### config.mk
export PLATFORM = asap7
export DESIGN_NAME = mem_wb_stage
export DESIGN_NICKNAME = d
export VERILOG_FILES = /design/src/rtl/mem_wb_stage_pkg.sv /design/src/rtl/mem_wb_stage_wb_select.sv /design/src/rtl/mem_wb_stage.sv
export SDC_FILE = /design/constraint.sdc
export NUM_CORES = 1
export LEC_CHECK = 0
export ABC_AREA = 1
export BUFFER_PORTS_ARGS = -buffer_cell BUFx2_ASAP7_75t_R
export CORE_ASPECT_RATIO = 0.7
export CORE_UTILIZATION = 60
export CORNER = BC
export CTS_BUF_LIST = BUFx16f_ASAP7_75t_R
export DETAILED_ROUTE_END_ITERATION = 16
export GPL_TIMING_DRIVEN = 0
export PLACE_DENSITY_LB_ADDON = 0.2
export RECOVER_POWER = 25
export SLEW_MARGIN = 20
export SYNTH_ARGS = -nofsm -noshare
export SYNTH_HDL_FRONTEND = slang
export SYNTH_SLANG_ARGS = --single-unit
### constraint.sdc
# times in ps, capacitances in fF
create_clock -name clk -period 410 [get_ports clk]
set_input_delay 82 -clock clk [delete_from_list [all_inputs] [get_ports clk]]
set_output_delay 82 -clock clk [all_outputs]
set_load 0.5 [all_outputs]
### src/rtl/mem_wb_stage_pkg.sv
// Shared pipeline definitions: datapath widths, the hard-wired zero register
// and the WB control bundle carried from the decoder down to MEM/WB.
package mem_wb_stage_pkg;

    localparam int DATA_W = 32;
    localparam int REG_AW = 5;

    localparam logic [4:0] ZERO_REG = 5'd0;

    // WB control bits as produced by the control decoder and carried by
    // every upstream pipe register.
    typedef struct packed {
        logic memtoreg;
        logic regwrite;
    } wb_ctrl_t;

endpackage : mem_wb_stage_pkg

### src/rtl/mem_wb_stage_wb_select.sv
// Write-back select: MemtoReg data mux plus write-enable qualification.
// Purely combinational so the forwarding unit can reuse it on any stage.
module wb_select
    import mem_wb_stage_pkg::*;
#(
    parameter int DATA_W = 32,
    parameter int REG_AW = 5
) (
    input  logic              valid_i,
    input  wb_ctrl_t          ctrl_i,
    input  logic [DATA_W-1:0] alu_i,
    input  logic [DATA_W-1:0] rdata_i,
    input  logic [REG_AW-1:0] dest_i,
    output logic              we_o,
    output logic [DATA_W-1:0] wdata_o
);

    // Loads return memory data, everything else the ALU result; a write
    // needs a real entry, RegWrite, and a destination other than $zero.
    always_comb begin
        wdata_o = ctrl_i.memtoreg ? rdata_i : alu_i;
        we_o    = valid_i & ctrl_i.regwrite & (dest_i != REG_AW'(ZERO_REG));
    end

endmodule : wb_select

### src/rtl/mem_wb_stage.sv
// MEM/WB pipeline register, register-file write-back port, forwarding source
// and a saturating retired-instruction counter for debug.
module mem_wb_stage
    import mem_wb_stage_pkg::*;
#(
    parameter int DATA_W = mem_wb_stage_pkg::DATA_W,
    parameter int REG_AW = mem_wb_stage_pkg::REG_AW,
    parameter int CNT_W  = 32
) (
    input  logic              clk,
    input  logic              rst_n,
    input  logic              stall_i,
    input  logic              flush_i,
    input  logic              valid_i,
    input  logic              memtoreg_i,
    input  logic              regwrite_i,
    input  logic [DATA_W-1:0] alu_result_i,
    input  logic [DATA_W-1:0] mem_rdata_i,
    input  logic [REG_AW-1:0] dest_reg_i,
    input  logic              cnt_clr_i,
    output logic              rf_we_o,
    output logic [REG_AW-1:0] rf_waddr_o,
    output logic [DATA_W-1:0] rf_wdata_o,
    output logic              fwd_valid_o,
    output logic              wb_valid_o,
    output logic [CNT_W-1:0]  retire_cnt_o
);

    logic              valid_q, valid_d;
    wb_ctrl_t          ctrl_q, ctrl_d;
    logic [DATA_W-1:0] alu_q, alu_d;
    logic [DATA_W-1:0] rdata_q, rdata_d;
    logic [REG_AW-1:0] dest_q, dest_d;
    logic [CNT_W-1:0]  cnt_q, cnt_d;

    // Capture priority: flush turns the slot into a bubble (data held),
    // stall holds everything, otherwise load the MEM-stage entry.
    always_comb begin
        valid_d = valid_q;
        ctrl_d  = ctrl_q;
        alu_d   = alu_q;
        rdata_d = rdata_q;
        dest_d  = dest_q;
        if (flush_i) begin
            valid_d         = 1'b0;
            ctrl_d.regwrite = 1'b0;
        end else if (!stall_i) begin
            valid_d = valid_i;
            ctrl_d  = '{memtoreg: memtoreg_i, regwrite: regwrite_i};
            alu_d   = alu_result_i;
            rdata_d = mem_rdata_i;
            dest_d  = dest_reg_i;
        end
    end

    // An entry retires when it leaves WB (valid and not stalled); clear wins,
    // and the count sticks at all-ones rather than wrapping.
    always_comb begin
        cnt_d = cnt_q;
        if (cnt_clr_i) begin
            cnt_d = '0;
        end else if (valid_q && !stall_i && (cnt_q != {CNT_W{1'b1}})) begin
            cnt_d = cnt_q + CNT_W'(1);
        end
    end

    // Pipeline and counter state; every register resets so nothing goes X.
    always_ff @(posedge clk or negedge rst_n) begin
        if (!rst_n) begin
            valid_q <= 1'b0;
            ctrl_q  <= '0;
            alu_q   <= '0;
            rdata_q <= '0;
            dest_q  <= '0;
            cnt_q   <= '0;
        end else begin
            valid_q <= valid_d;
            ctrl_q  <= ctrl_d;
            alu_q   <= alu_d;
            rdata_q <= rdata_d;
            dest_q  <= dest_d;
            cnt_q   <= cnt_d;
        end
    end

    wb_select #(
        .DATA_W (DATA_W),
        .REG_AW (REG_AW)
    ) u_wb_select (
        .valid_i (valid_q),
        .ctrl_i  (ctrl_q),
        .alu_i   (alu_q),
        .rdata_i (rdata_q),
        .dest_i  (dest_q),
        .we_o    (rf_we_o),
        .wdata_o (rf_wdata_o)
    );

    // A stalled valid entry keeps rf_we_o high; the repeated write is harmless.
    assign rf_waddr_o   = dest_q;
    assign fwd_valid_o  = rf_we_o;
    assign wb_valid_o   = valid_q;
    assign retire_cnt_o = cnt_q;

endmodule : mem_wb_stage

### asap7_excerpts/config.mk
# Some lines of asap7/config.mk
# The design's config.mk overrides what is set with ?=.
export DONT_USE_CELLS          = *x1p*_ASAP7* *xp*_ASAP7*
export DONT_USE_CELLS          += SDF* ICG*
export PLACE_DENSITY ?= 0.60
export MIN_ROUTING_LAYER       ?= M2
export MIN_CLK_ROUTING_LAYER   ?= M4
export MAX_ROUTING_LAYER       ?= M7
### asap7_excerpts/tech.lef
# Some lines of asap7/lef/asap7_tech_1x_201209.lef
LAYER M1
  TYPE ROUTING ;
  DIRECTION VERTICAL ;
  PITCH 0.036 ;
  WIDTH 0.018 ;
END M1
LAYER M2
  TYPE ROUTING ;
  DIRECTION HORIZONTAL ;
  WIDTH 0.018 ;
  PITCH 0.045 0.036 ;
END M2
LAYER M3
  TYPE ROUTING ;
  DIRECTION VERTICAL ;
  PITCH 0.036 ;
  WIDTH 0.018 ;
END M3
LAYER M4
  TYPE ROUTING ;
  DIRECTION HORIZONTAL ;
  PITCH 0.048 ;
  WIDTH 0.024 ;
END M4
LAYER M5
  TYPE ROUTING ;
  DIRECTION VERTICAL ;
  PITCH 0.048 ;
  WIDTH 0.024 ;
END M5
LAYER M6
  TYPE ROUTING ;
  DIRECTION HORIZONTAL ;
  PITCH 0.064 ;
  WIDTH 0.032 ;
END M6
LAYER M7
  TYPE ROUTING ;
  DIRECTION VERTICAL ;
  PITCH 0.064 ;
  WIDTH 0.032 ;
  TYPE ROUTING ;
  DIRECTION VERTICAL ;
END M7
# Some lines of asap7/lef/asap7sc7p5t_28_R_1x_220121a.lef
SITE asap7sc7p5t
  CLASS CORE ;
  SIZE 0.054 BY 0.270 ;
END asap7sc7p5t
### asap7_excerpts/setRC.tcl
# Some lines of asap7/setRC.tcl
# kohm/um and fF/um, for estimates until the routed wires are extracted.
set_layer_rc -layer M2 -resistance 4.62311E-02 -capacitance 1.84542E-01
set_layer_rc -layer M3 -resistance 3.63251E-02 -capacitance 1.53955E-01
set_layer_rc -layer M4 -resistance 2.03083E-02 -capacitance 1.89434E-01
set_layer_rc -layer M5 -resistance 1.93005E-02 -capacitance 1.71593E-01
set_layer_rc -layer M6 -resistance 1.18619E-02 -capacitance 1.76146E-01
set_layer_rc -layer M7 -resistance 1.25311E-02 -capacitance 1.47030E-01
set_wire_rc -signal -resistance 3.23151E-02 -capacitance 1.73323E-01
set_wire_rc -clock -resistance 5.13971E-02 -capacitance 1.44549E-01
### asap7_excerpts/cells.lib
/* Parts of the Liberty data used for synthesis and timing (excerpt, values as in the source).
   Cells: for some kinds of gate, the type with the most instances after synthesis (run 1). It also
   covers part of the worst setup path after synthesis (run 1). Some of that path's arcs have their
   delay table, with only the index points near the path's slews and loads. All files have the units
   and conditions of the first. Other cells, attributes and tables are omitted. */
/* asap7/lib/NLDM/asap7sc7p5t_AO_RVT_FF_nldm_211120.lib.gz */
library (asap7sc7p5t_AO_RVT_FF_nldm_211120) {
  delay_model : table_lookup;
  capacitive_load_unit (1,ff);
  leakage_power_unit : "1pW";
  time_unit : "1ps";
  voltage_unit : "1V";
  nom_temperature : 0;
  nom_voltage : 0.77;
  operating_conditions (PVT_0P77V_0C) {
    process : 1;
    temperature : 0;
    voltage : 0.77;
  }
  cell (AO21x1_ASAP7_75t_R) {
    area : 0.08748;
    leakage_power () {
      value : 82.0151;
    }
    pin (Y) {
      direction : output;
      function : "(A1 * A2) + (B)";
      max_capacitance : 46.08;
    }
    pin (A1) {
      direction : input;
      capacitance : 0.620008;
      rise_capacitance : 0.620008;
      fall_capacitance : 0.611597;
    }
    pin (A2) {
      direction : input;
      capacitance : 0.634173;
      rise_capacitance : 0.634173;
      fall_capacitance : 0.634001;
    }
    pin (B) {
      direction : input;
      capacitance : 0.634463;
      rise_capacitance : 0.626818;
      fall_capacitance : 0.634463;
    }
  }
}
/* asap7/lib/NLDM/asap7sc7p5t_INVBUF_RVT_FF_nldm_220122.lib.gz */
library (asap7sc7p5t_INVBUF_RVT_FF_nldm_211120) {
  lu_table_template (delay_template_7x7_x1) {
    variable_1 : input_net_transition;
    variable_2 : total_output_net_capacitance;
  }
  cell (BUFx3_ASAP7_75t_R) {
    area : 0.08748;
    pin (Y) {
      direction : output;
      function : "A";
      max_capacitance : 92.16;
      timing () {
        related_pin : "A";
        timing_sense : positive_unate;
        timing_type : combinational;
        cell_fall (delay_template_7x7_x1) {
          index_1 ("10, 20");
          index_2 ("5.76, 11.52, 23.04");
          values ( \
            "18.1104, 22.91, 31.9999", \
            "21.196, 26.0084, 35.091" \
          );
        }
      }
    }
    pin (A) {
      direction : input;
      capacitance : 0.693513;
      rise_capacitance : 0.693366;
      fall_capacitance : 0.693513;
    }
  }
  cell (INVx1_ASAP7_75t_R) {
    area : 0.04374;
    leakage_power () {
      value : 32.6162;
    }
    pin (Y) {
      direction : output;
      function : "!A";
      max_capacitance : 46.08;
    }
    pin (A) {
      direction : input;
      capacitance : 0.683716;
      rise_capacitance : 0.683678;
      fall_capacitance : 0.683716;
    }
  }
  cell (INVx3_ASAP7_75t_R) {
    area : 0.0729;
    pin (Y) {
      direction : output;
      function : "!A";
      max_capacitance : 92.16;
      timing () {
        related_pin : "A";
        timing_sense : negative_unate;
        timing_type : combinational;
        cell_fall (delay_template_7x7_x1) {
          index_1 ("20, 40");
          index_2 ("5.76, 11.52, 23.04");
          values ( \
            "11.5694, 16.7122, 25.6521", \
            "14.8628, 21.7159, 32.1808" \
          );
        }
      }
    }
    pin (A) {
      direction : input;
      capacitance : 1.95945;
      rise_capacitance : 1.95867;
      fall_capacitance : 1.95945;
    }
  }
}
/* asap7/lib/NLDM/asap7sc7p5t_OA_RVT_FF_nldm_211120.lib.gz */
library (asap7sc7p5t_OA_RVT_FF_nldm_211120) {
  lu_table_template (delay_template_7x7_x1) {
    variable_1 : input_net_transition;
    variable_2 : total_output_net_capacitance;
  }
  cell (OAI21x1_ASAP7_75t_R) {
    area : 0.11664;
    pin (Y) {
      direction : output;
      function : "(!A1 * !A2) + (!B)";
      max_capacitance : 46.08;
      timing () {
        related_pin : "A1";
        timing_sense : negative_unate;
        timing_type : combinational;
        cell_fall (delay_template_7x7_x1) {
          index_1 ("10, 20, 40");
          index_2 ("2.88, 5.76, 11.52");
          values ( \
            "11.2231, 17.0461, 28.5725", \
            "12.9308, 18.9553, 30.5535", \
            "15.4485, 22.4005, 34.5899" \
          );
        }
      }
    }
    pin (A1) {
      direction : input;
      capacitance : 1.23921;
      rise_capacitance : 1.23921;
      fall_capacitance : 1.22492;
    }
    pin (A2) {
      direction : input;
      capacitance : 1.07892;
      rise_capacitance : 1.07761;
      fall_capacitance : 1.07892;
    }
    pin (B) {
      direction : input;
      capacitance : 1.37889;
      rise_capacitance : 1.37827;
      fall_capacitance : 1.37889;
    }
  }
}
/* asap7/lib/NLDM/asap7sc7p5t_SIMPLE_RVT_FF_nldm_211120.lib.gz */
library (asap7sc7p5t_SIMPLE_RVT_FF_nldm_250407) {
  lu_table_template (delay_template_7x7) {
    variable_1 : input_net_transition;
    variable_2 : total_output_net_capacitance;
  }
  cell (NAND2x2_ASAP7_75t_R) {
    area : 0.1458;
    pin (Y) {
      direction : output;
      function : "(!A) + (!B)";
      max_capacitance : 92.16;
      timing () {
        related_pin : "A";
        timing_sense : negative_unate;
        timing_type : combinational;
        cell_rise (delay_template_7x7) {
          index_1 ("20, 40");
          index_2 ("2.88, 5.76, 11.52, 23.04");
          values ( \
            "14.6549, 18.7669, 26.515, 41.8539", \
            "19.5022, 24.8643, 33.517, 48.88" \
          );
        }
      }
    }
    pin (A) {
      direction : input;
      capacitance : 2.09909;
      rise_capacitance : 2.09909;
      fall_capacitance : 2.03619;
    }
    pin (B) {
      direction : input;
      capacitance : 2.22176;
      rise_capacitance : 2.21795;
      fall_capacitance : 2.22176;
    }
  }
  cell (NOR2x1_ASAP7_75t_R) {
    area : 0.08748;
    cell_leakage_power : 45.8729;
    leakage_power () {
      value : 45.8729;
    }
    pin (Y) {
      direction : output;
      function : "(!A * !B)";
      max_capacitance : 46.08;
    }
    pin (A) {
      direction : input;
      capacitance : 1.08944;
      rise_capacitance : 1.05275;
      fall_capacitance : 1.08944;
    }
    pin (B) {
      direction : input;
      capacitance : 1.10419;
      rise_capacitance : 1.10419;
      fall_capacitance : 1.10223;
    }
  }
  cell (NOR2x2_ASAP7_75t_R) {
    area : 0.1458;
    pin (Y) {
      direction : output;
      function : "(!A * !B)";
      max_capacitance : 92.16;
      timing () {
        related_pin : "B";
        timing_sense : negative_unate;
        timing_type : combinational;
        cell_fall (delay_template_7x7) {
          index_1 ("20, 40");
          index_2 ("5.76, 11.52, 23.04");
          values ( \
            "15.7468, 22.679, 36.2024", \
            "20.1329, 28.7236, 42.6161" \
          );
        }
      }
    }
    pin (A) {
      direction : input;
      capacitance : 2.10831;
      rise_capacitance : 2.03878;
      fall_capacitance : 2.10831;
    }
    pin (B) {
      direction : input;
      capacitance : 2.22658;
      rise_capacitance : 2.22658;
      fall_capacitance : 2.22236;
    }
  }
}
/* asap7/lib/NLDM/asap7sc7p5t_SEQ_RVT_FF_nldm_220123.lib */
library (asap7sc7p5t_SEQ_RVT_FF_nldm_220123) {
  lu_table_template (delay_template_7x7) {
    variable_1 : input_net_transition;
    variable_2 : total_output_net_capacitance;
  }
  cell (DFFASRHQNx1_ASAP7_75t_R) {
    area : 0.37908;
    leakage_power () {
      value : 190.671;
    }
    pin (QN) {
      direction : output;
      function : "IQN";
      max_capacitance : 46.08;
      timing () {
        related_pin : "CLK";
        timing_sense : non_unate;
        timing_type : rising_edge;
        cell_rise (delay_template_7x7) {
          index_1 ("5, 10");
          index_2 ("2.88, 5.76, 11.52");
          values ( \
            "46.3054, 55.9834, 72.4464", \
            "47.8334, 57.5094, 74.0094" \
          );
        }
      }
    }
    pin (CLK) {
      direction : input;
      capacitance : 0.503152;
      rise_capacitance : 0.503152;
      fall_capacitance : 0.502958;
    }
    pin (D) {
      direction : input;
      capacitance : 0.623429;
      rise_capacitance : 0.623429;
      fall_capacitance : 0.620511;
    }
    pin (RESETN) {
      direction : input;
      capacitance : 0.802909;
      rise_capacitance : 0.802909;
      fall_capacitance : 0.800303;
    }
    pin (SETN) {
      direction : input;
      capacitance : 1.16446;
      rise_capacitance : 1.16211;
      fall_capacitance : 1.16446;
    }
    ff (IQN,IQNN) {
      clear : "!SETN";
      clocked_on : "CLK";
      next_state : "!D";
      preset : "!RESETN";
    }
  }
}
Cells and area after synthesis (run 1), for the excerpt's cell types

Cells by type:

| cell                          | count | area (um2) |
|---|---|---|
| NOR2x1                        | 163   | 14.259 |
| AO21x1                        | 106   | 9.273 |
| DFFASRHQNx1                   | 104   | 39.424 |
| INVx1                         | 83    | 3.630 |
| OAI21x1                       | 42    | 4.899 |
| NAND2x2                       | 3     | 0.437 |
| BUFx3                         | 3     | 0.262 |
| NOR2x2                        | 2     | 0.292 |
| INVx3                         | 1     | 0.073 |
| types not in the excerpt (15) | 174   | 18.590 |
| all cells                     | 681   | 91.140 |

Cell delays on the worst setup path before layout (run 1)

No wires, ideal clock.

Path kind: register -> register
Launch clock arrival: 0.0 ps

Arc by arc:

| cell        | pins      | edge in and out | slew at the input (ps) | fanout | load capacitance (fF) | arc delay (ps) |
|---|---|---|---|---|---|---|
| DFFASRHQNx1 | CLK -> QN | rise -> rise    | 0.0                    | 5      | 4.98                  | 51.8 |
| NOR2x1      | A -> Y    | rise -> fall    | 39.4                   | 3      | 3.01                  | 22.1 |
| NAND2x1     | A -> Y    | fall -> rise    | 25.9                   | 2      | 3.57                  | 22.5 |
| NOR2x2      | B -> Y    | rise -> fall    | 29.4                   | 7      | 8.29                  | 21.2 |
| NAND2x2     | A -> Y    | fall -> rise    | 29.1                   | 7      | 6.87                  | 23.1 |
| OAI21x1     | A1 -> Y   | rise -> fall    | 29.5                   | 7      | 6.20                  | 21.5 |
| NAND2x2     | B -> Y    | fall -> rise    | 32.9                   | 3      | 4.29                  | 18.2 |
| INVx3       | A -> Y    | rise -> fall    | 21.5                   | 6      | 6.29                  | 12.3 |
| BUFx3       | A -> Y    | fall -> fall    | 15.2                   | 10     | 12.25                 | 25.1 |
| OAI21x1     | A1 -> Y   | fall -> rise    | 23.2                   | 1      | 0.62                  | 11.9 |

Data arrival time: 229.7 ps
Data required time: 394.7 ps
Slack: 165.0 ps

==> metrics.csv, run 1 <==
stage,metric,value,unit
status,outcome,"finished, final reports clean",
run,drv_cap,0,
final_layout,design_area,112.3,sq um
worst_setup_path,r2r_cells,9,
final_layout,finalNetCount,1021,
floorplanning,die_x,16.73,um
worst_setup_path,path_class,register to register,
worst_setup_path,max_stage_delay,57,ps
clock_tree,cts-htree-levels,3,
grt,grt_use_total,12.73,%
sta,skew,4.788,ps
worst_setup_path,critPathArrivalTime,314,ps
worst_setup_path,r2r_slack,118,ps
routing,drt_first_pass_iters,4,
final_layout,layout-drive-gt1-share,24.03,%
floorplanning,initial_core_util,62.11,%
floorplanning,num_rows,37,
worst_setup_path,endpoint_kind,register,
clock_tree,clk_latency,40,ps
sta,setup_tns,0,ps
clock_tree,numCtsBuffers,9,
final_layout,final_common_cell,BUFx2,
sta,hold_viol_final,0,
yosys,syn_inst,681,
worst_setup_path,crit_chain,"NOR2x1, NAND2x1, NOR2x2, NAND2x2, OAI21x1, NAND2x2, INVx3, BUFx3, OAI21x1",
clock_tree,cts_sinks,104,
hold_path,hold-path-endpoint,ctrl_q[0]$_DFFE_PN0P_,
floorplanning,die_y,12.31,um
floorplanning,core_area,146.7,sq um
sta,relSlewSlack,45.17,%
floorplanning,io_pins,149,
clock_tree,cts_setup_buffers,0,
sta,slew_violations,0,
place,gp_routability_congestion,0.5915,
worst_setup_path,critPathLaunchType,register,
yosys,yosys.area_share.simple,30.91,%
sta,tightest_slew,175.5,ps
yosys,ys_types,24,
routing,antenna_left,0,
yosys,synthXorXnorAreaFrac,1.232,%
final_layout,final_cell_mix,"181 x BUFx2, 163 x NOR2x1, 106 x AO21x1, 104 x DFFASRHQNx1, 104 x TIEHIx1",
routing,wirelength,2.129,mm
clock_tree,root_buffer,BUFx16f,
yosys,ys_ff_latch,104,
routing,drc,0,
clock_tree,cts_tree,built,
hold_path,hold_depth,2,
yosys,synth_fa_ha_area_share,0,%
clock_tree,cts_max_path_buffers,2,
place,numPortBuffers,147,
worst_setup_path,r2r-end,retire_cnt_o[18]$_DFFE_PN0P_,
pwr,leakage,51.77,nW
grt,grt_pass1_wl,3.339,mm
place,dpl_cell_area,109.2,sq um
final_layout,syn_to_final_growth,23.24,%
final_layout,diodes,0,
clock_tree,ctsResizeCount,0,
routing,drtIter0Drc,163,
yosys,synth_comb_area_leader,simple AND/OR/NAND/NOR gates,
yosys,synthesis.area,91.14,sq um
yosys,ys_warn_count,1,
routing,vias_per_cell,6.812,
hold_path,hold_start,ctrl_q[0]$_DFFE_PN0P_,
yosys,synth_compound_area_share,17.65,%
yosys,syn_area_per_cell,0.1338,sq um
sta,period_minus_slack,292.3,ps
yosys,synth-seq-area-share,43.26,%
worst_setup_path,critical-path-top-delay-family,simple AND/OR/NAND/NOR gates,
sta,fmax,3422,MHz
worst_setup_path,crit_path_top_delay_cell,DFFASRHQNx1,
hold_path,hp-class,register to register,
grt,grt_pass1_vias,6509,
place,dp_hpwl,1.669,mm
pwr,power,0.9370,mW
sta,rsz0062_at_grt,no,
grt,grt_overflow,0,
pwr,p_per_area,8342,nW/um^2
worst_setup_path,r2r_start,retire_cnt_o[4]$_DFFE_PN0P_,
worst_setup_path,path_max_fanout,10,
final_layout,fillers,743,
clock_tree,hold_buffers,0,
sta,finalCritPeriodShare,71.28,%
routing,wl_per_cell,2.081,um
worst_setup_path,cp_num_buf_inv,2,
sta,setup_viol,0,
grt,grt_max_degree,49,
pwr,peakVddDrop,3.968,mV
clock_tree,cts.clk_slew.worst_paths,11,ps
worst_setup_path,crit_required,432,ps
floorplanning,dieArea,206.0,sq um
sta,holdWs,48.27,ps
routing,vias,6969,
-- logic make-up (layout without fill, tap and decap cells) --
group / count (synthesis) / after routing
compound gates: 165 / 165
xor+xnor: 7 / 7
buf+inv: 119 / 284
flops: 104 / 104
other cells: 1 / 104
simple gates: 285 / 285
-- worst max-delay path by stage --
stage                                              end  slack [ps]                        start  cells after the start
after floorplan           retire_cnt_o[12]$_DFFE_PN0P_         165  retire_cnt_o[4]$_DFFE_PN0P_                      9
after global placement    retire_cnt_o[22]$_DFFE_PN0P_         133  retire_cnt_o[4]$_DFFE_PN0P_                      9
after detailed placement  retire_cnt_o[22]$_DFFE_PN0P_         133  retire_cnt_o[4]$_DFFE_PN0P_                      9
after CTS                 retire_cnt_o[22]$_DFFE_PN0P_         127  retire_cnt_o[4]$_DFFE_PN0P_                      9
after global routing      retire_cnt_o[18]$_DFFE_PN0P_         112  retire_cnt_o[4]$_DFFE_PN0P_                      9
final                     retire_cnt_o[18]$_DFFE_PN0P_         118  retire_cnt_o[4]$_DFFE_PN0P_                      9
-- tightest hold or removal path, cell delays in order (launching register included) --
cell and delay (ps):
DFFASRHQNx1 38, INVx1 7, AO22x1 15
-- per-stage QoR --
step	cells	utilization [%]	setup slack (ps)
floorplan	784	-	165.0
global placement	1005	73.96	132.9
detailed placement	1007	74.40	132.6
CTS	1023	76.90	126.7
global route	1023	76.55	112.2
finish	1023	76.55	117.7
-- per-layer routing --
layer,share of wire (%),wire length [um],track usage [%],up-vias
M5,4.3,92,3.423,0
M4,15,316,4.633,97
M3,45,954,23.67,619
M2,36,766,31.20,3692
M7,0,0,0,-
M1,-,-,-,2561
M6,0,0,0,0
-- sequential cells by signal, summed over array words and instances, names as in the netlist --
signal	cells
ctrl_q	2
alu_q	32
rf_waddr_o	5
rdata_q	32
retire_cnt_o	32
wb_valid_o	1
-- where the power goes --
| group | leakage, nW | switching (mW) | total, mW | internal [mW] |
|---|---|---|---|---|
| Sequential | 11.5 | 0.0317 | 0.353 | 0.321 |
| Clock | 3.34 | 0.162 | 0.371 | 0.209 |
| Combinational | 36.9 | 0.109 | 0.213 | 0.104 |
| Total | 51.8 | 0.302 | 0.937 | 0.635 |
-- cells in the mapped netlist, drive strengths merged --
| cell type | n | area, sq um |
|---|---|---|
| NOR3 | 1 | 0.1604 |
| NAND2 | 69 | 6.211 |
| AO21 | 106 | 9.273 |
| BUF | 35 | 2.595 |
| AOI21 | 7 | 0.8165 |
| OA211 | 1 | 0.1166 |
| OR2 | 1 | 0.08748 |
| AND3 | 1 | 0.08748 |
| OAI21 | 42 | 4.899 |
| NAND3 | 39 | 6.255 |
| INV | 84 | 3.703 |
| NOR2 | 165 | 14.55 |
| XOR2 | 7 | 1.123 |
| OR5 | 1 | 0.1166 |
| AND2 | 7 | 0.6124 |
| DFFASRHQN | 104 | 39.42 |
| AO22 | 2 | 0.2624 |
| TIEHI | 1 | 0.04374 |
| OA21 | 7 | 0.7144 |
| OR3 | 1 | 0.08748 |
-- area by class of cell --
cell class                      count  area (sq um)  share of cell area (%)
Clock inverter                      7        0.7727                  0.6880
Buffer                             35         2.595                   2.310
Tie cell                          104         4.549                   4.050
Multi-Input combinational cell    457         45.37                   40.39
Timing Repair Buffer              149         10.86                   9.670
Inverter                           84         3.703                   3.297
Clock buffer                        9         2.887                   2.570
Sequential cell                   104         39.42                   35.10
Tap cell                           74         2.158                   1.921
(Power assumes the default switching activity.)
==> run 2, diff against run 1 <==
--- a/config.mk
+++ b/config.mk
@@ -8,7 +8,7 @@
 export ABC_AREA = 1
 export BUFFER_PORTS_ARGS = -buffer_cell BUFx2_ASAP7_75t_R
 export CORE_ASPECT_RATIO = 0.7
-export CORE_UTILIZATION = 60
+export CORE_UTILIZATION = 56
 export CORNER = BC
 export CTS_BUF_LIST = BUFx16f_ASAP7_75t_R
 export DETAILED_ROUTE_END_ITERATION = 16
==> constraint.sdc (replaced) <==
# times in ps, capacitances in fF
create_clock -name clk -period 296 [get_ports clk]
set_input_delay 59.2 -clock clk [delete_from_list [all_inputs] [get_ports clk]]
set_output_delay 59.2 -clock clk [all_outputs]
set_load 0.5 [all_outputs]
==> metrics.csv, run 2 (synthesis gave the netlist of run 1 again) <==
stage,metric,value,unit,change
sta,period_minus_slack,283.4,ps,was 292.3 ps
worst_setup_path,critPathArrivalTime,306,ps,was 314 ps
sta,setup_viol,0,,unchanged
sta,skew,4.151,ps,was 4.788 ps
sta,fmax,3528,MHz,was 3422 MHz
grt,grt_pass1_vias,6408,,was 6509
pwr,peakVddDrop,6.703,mV,was 3.968 mV
routing,drtIter0Drc,114,,was 163
run,drv_cap,0,,unchanged
routing,vias_per_cell,6.715,,was 6.812
final_layout,fillers,912,,was 743
final_layout,design_area,112.8,sq um,was 112.3 sq um
worst_setup_path,crit_required,319,ps,was 432 ps
final_layout,final_cells,1027,,was 1023
worst_setup_path,endpoint_kind,register,,unchanged
worst_setup_path,path_max_fanout,10,,unchanged
sta,setup_tns,0,ps,unchanged
clock_tree,cts_max_path_buffers,2,,unchanged
clock_tree,clk_latency,39,ps,was 40 ps
worst_setup_path,crit_chain,"NOR2x1, NAND2x1, NOR2x2, NAND2x2, OAI21x1, NAND2x2, INVx3, BUFx3, OAI21x1",,unchanged
worst_setup_path,r2r_slack,13,ps,was 118 ps
pwr,leakage,51.87,nW,was 51.77 nW
sta,tightest_slew,168.7,ps,was 175.5 ps
place,dp_hpwl,1.618,mm,was 1.669 mm
final_layout,syn_to_final_growth,23.72,%,was 23.24%
pwr,p_per_area,11570,nW/um^2,was 8342 nW/um^2
grt,grt_pass1_wl,3.239,mm,was 3.339 mm
routing,wirelength,2.035,mm,was 2.129 mm
final_layout,utilization,70.57,%,was 76.55%
floorplanning,die_y,12.67,um,was 12.31 um
routing,vias,6896,,was 6969
clock_tree,cts_sinks,104,,unchanged
clock_tree,cts.clk_slew.worst_paths,12,ps,was 11 ps
grt,grt_max_degree,47,,was 49
clock_tree,cts_tree,built,,unchanged
status,outcome,"finished, final reports clean",,unchanged
floorplanning,core_area,159.8,sq um,was 146.7 sq um
worst_setup_path,crit_path_top_delay_cell,DFFASRHQNx1,,unchanged
sta,hold_viol_final,0,,unchanged
floorplanning,die_x,17.25,um,was 16.73 um
routing,drc,0,,unchanged
floorplanning,initial_core_util,57.04,%,was 62.11%
sta,relSlewSlack,47.29,%,was 45.17%
final_layout,finalNetCount,1021,,unchanged
sta,finalCritPeriodShare,95.76,%,was 71.28%
sta,rsz0062_at_grt,no,,unchanged
place,numPortBuffers,147,,unchanged
floorplanning,num_rows,39,,was 37
worst_setup_path,path_class,register to register,,unchanged
sta,holdWs,28.99,ps,was 48.27 ps
routing,drt_first_pass_iters,4,,unchanged
clock_tree,numCtsBuffers,9,,unchanged
clock_tree,cts-htree-levels,3,,unchanged
clock_tree,root_buffer,BUFx16f,,unchanged
place,gp_routability_congestion,0.5678,,was 0.5915
routing,wl_per_cell,1.981,um,was 2.081 um
worst_setup_path,max_stage_delay,57,ps,about the same
clock_tree,cts_setup_buffers,0,,unchanged
hold_path,hp-class,input port to asynchronous set/reset pin,,was register to register
place,dp.cells,1011,,was 1007
grt,grt_overflow,0,,unchanged
routing,antenna_left,0,,unchanged
final_layout,layout-drive-gt1-share,24.13,%,was 24.03%
worst_setup_path,critPathLaunchType,register,,unchanged
final_layout,final_common_cell,BUFx2,,unchanged
final_layout,final_cell_mix,"181 x BUFx2, 163 x NOR2x1, 106 x AO21x1, 104 x DFFASRHQNx1, 104 x TIEHIx1",,unchanged
place,dpl_cell_area,109.3,sq um,was 109.2 sq um
grt,grt_use_total,11.49,%,was 12.73%
final_layout,diodes,0,,unchanged
floorplanning,dieArea,218.6,sq um,was 206.0 sq um
floorplanning,io_pins,149,,unchanged
sta,slew_violations,0,,unchanged
run 2: per-layer routing:
metal / routed length [um] / vias up / GRT usage [%]
M1: - / 2561 / -
M2: 816 / 3684 / 29.73
M3: 871 / 544 / 19.83
M4: 262 / 107 / 4.638
M5: 84 / 0 / 3.004
M6: 0 / 0 / 0
M7: 0 / - / 0
run 2: area by class of cell:
type,instances,area [sq um],area share (%)
multi-input combinational,457,45.37,40.24
tie,104,4.549,4.034
clock inverter,7,1.094,0.9697
clock buffer,9,2.887,2.560
buffer,35,2.595,2.302
timing repair buffer,149,10.86,9.633
sequential,104,39.42,34.96
tap,78,2.274,2.017
inverter,84,3.703,3.284
run 2: stage by stage:
stage                     setup slack [ps]  power, mW
final                                12.56      1.305
after global routing                 1.018      1.343
after CTS                            14.35      1.310
after detailed placement             19.30     0.7909
after global placement               21.60     0.7856
after floorplan                      51.03     0.6864
run 2: what timing repair did:
action / CTS / global route
endpoints found under the setup margin: 0 / 1
hold buffers: 0 / 0
endpoints found under the hold margin: 0 / 0
gates resized for setup: 0 / 0
run 2: worst paths after layout:
check                                          endpoint  cells past startpoint                         from
max                        retire_cnt_o[24]$_DFFE_PN0P_                      9  retire_cnt_o[4]$_DFFE_PN0P_
min                             rdata_q[12]$_DFFE_PN0P_                      1                        rst_n
max reg2reg                retire_cnt_o[24]$_DFFE_PN0P_                      9  retire_cnt_o[4]$_DFFE_PN0P_
min reg2reg                 retire_cnt_o[5]$_DFFE_PN0P_                      1  retire_cnt_o[5]$_DFFE_PN0P_
max in group asynchronous     rf_waddr_o[2]$_DFFE_PN0P_                      3                        rst_n
min in group clk                  alu_q[23]$_DFFE_PN0P_                      2             alu_result_i[23]
run 2: power breakdown:
| group | switching (mW) | internal (mW) | total (mW) | leakage, nW |
|---|---|---|---|---|
| clock | 0.229 | 0.293 | 0.523 | 3.44 |
| sequential | 0.0433 | 0.445 | 0.489 | 11.5 |
| combinational | 0.149 | 0.144 | 0.293 | 36.9 |
run 2: worst max-delay path: cells and delay by family, from the launching register on:
family | cells | cell delay [ps]
AOI/OAI and AO/OA | 2 | 41
and+or+nand+nor | 5 | 119
DFF | 1 | 57
buffers and inverters | 2 | 39
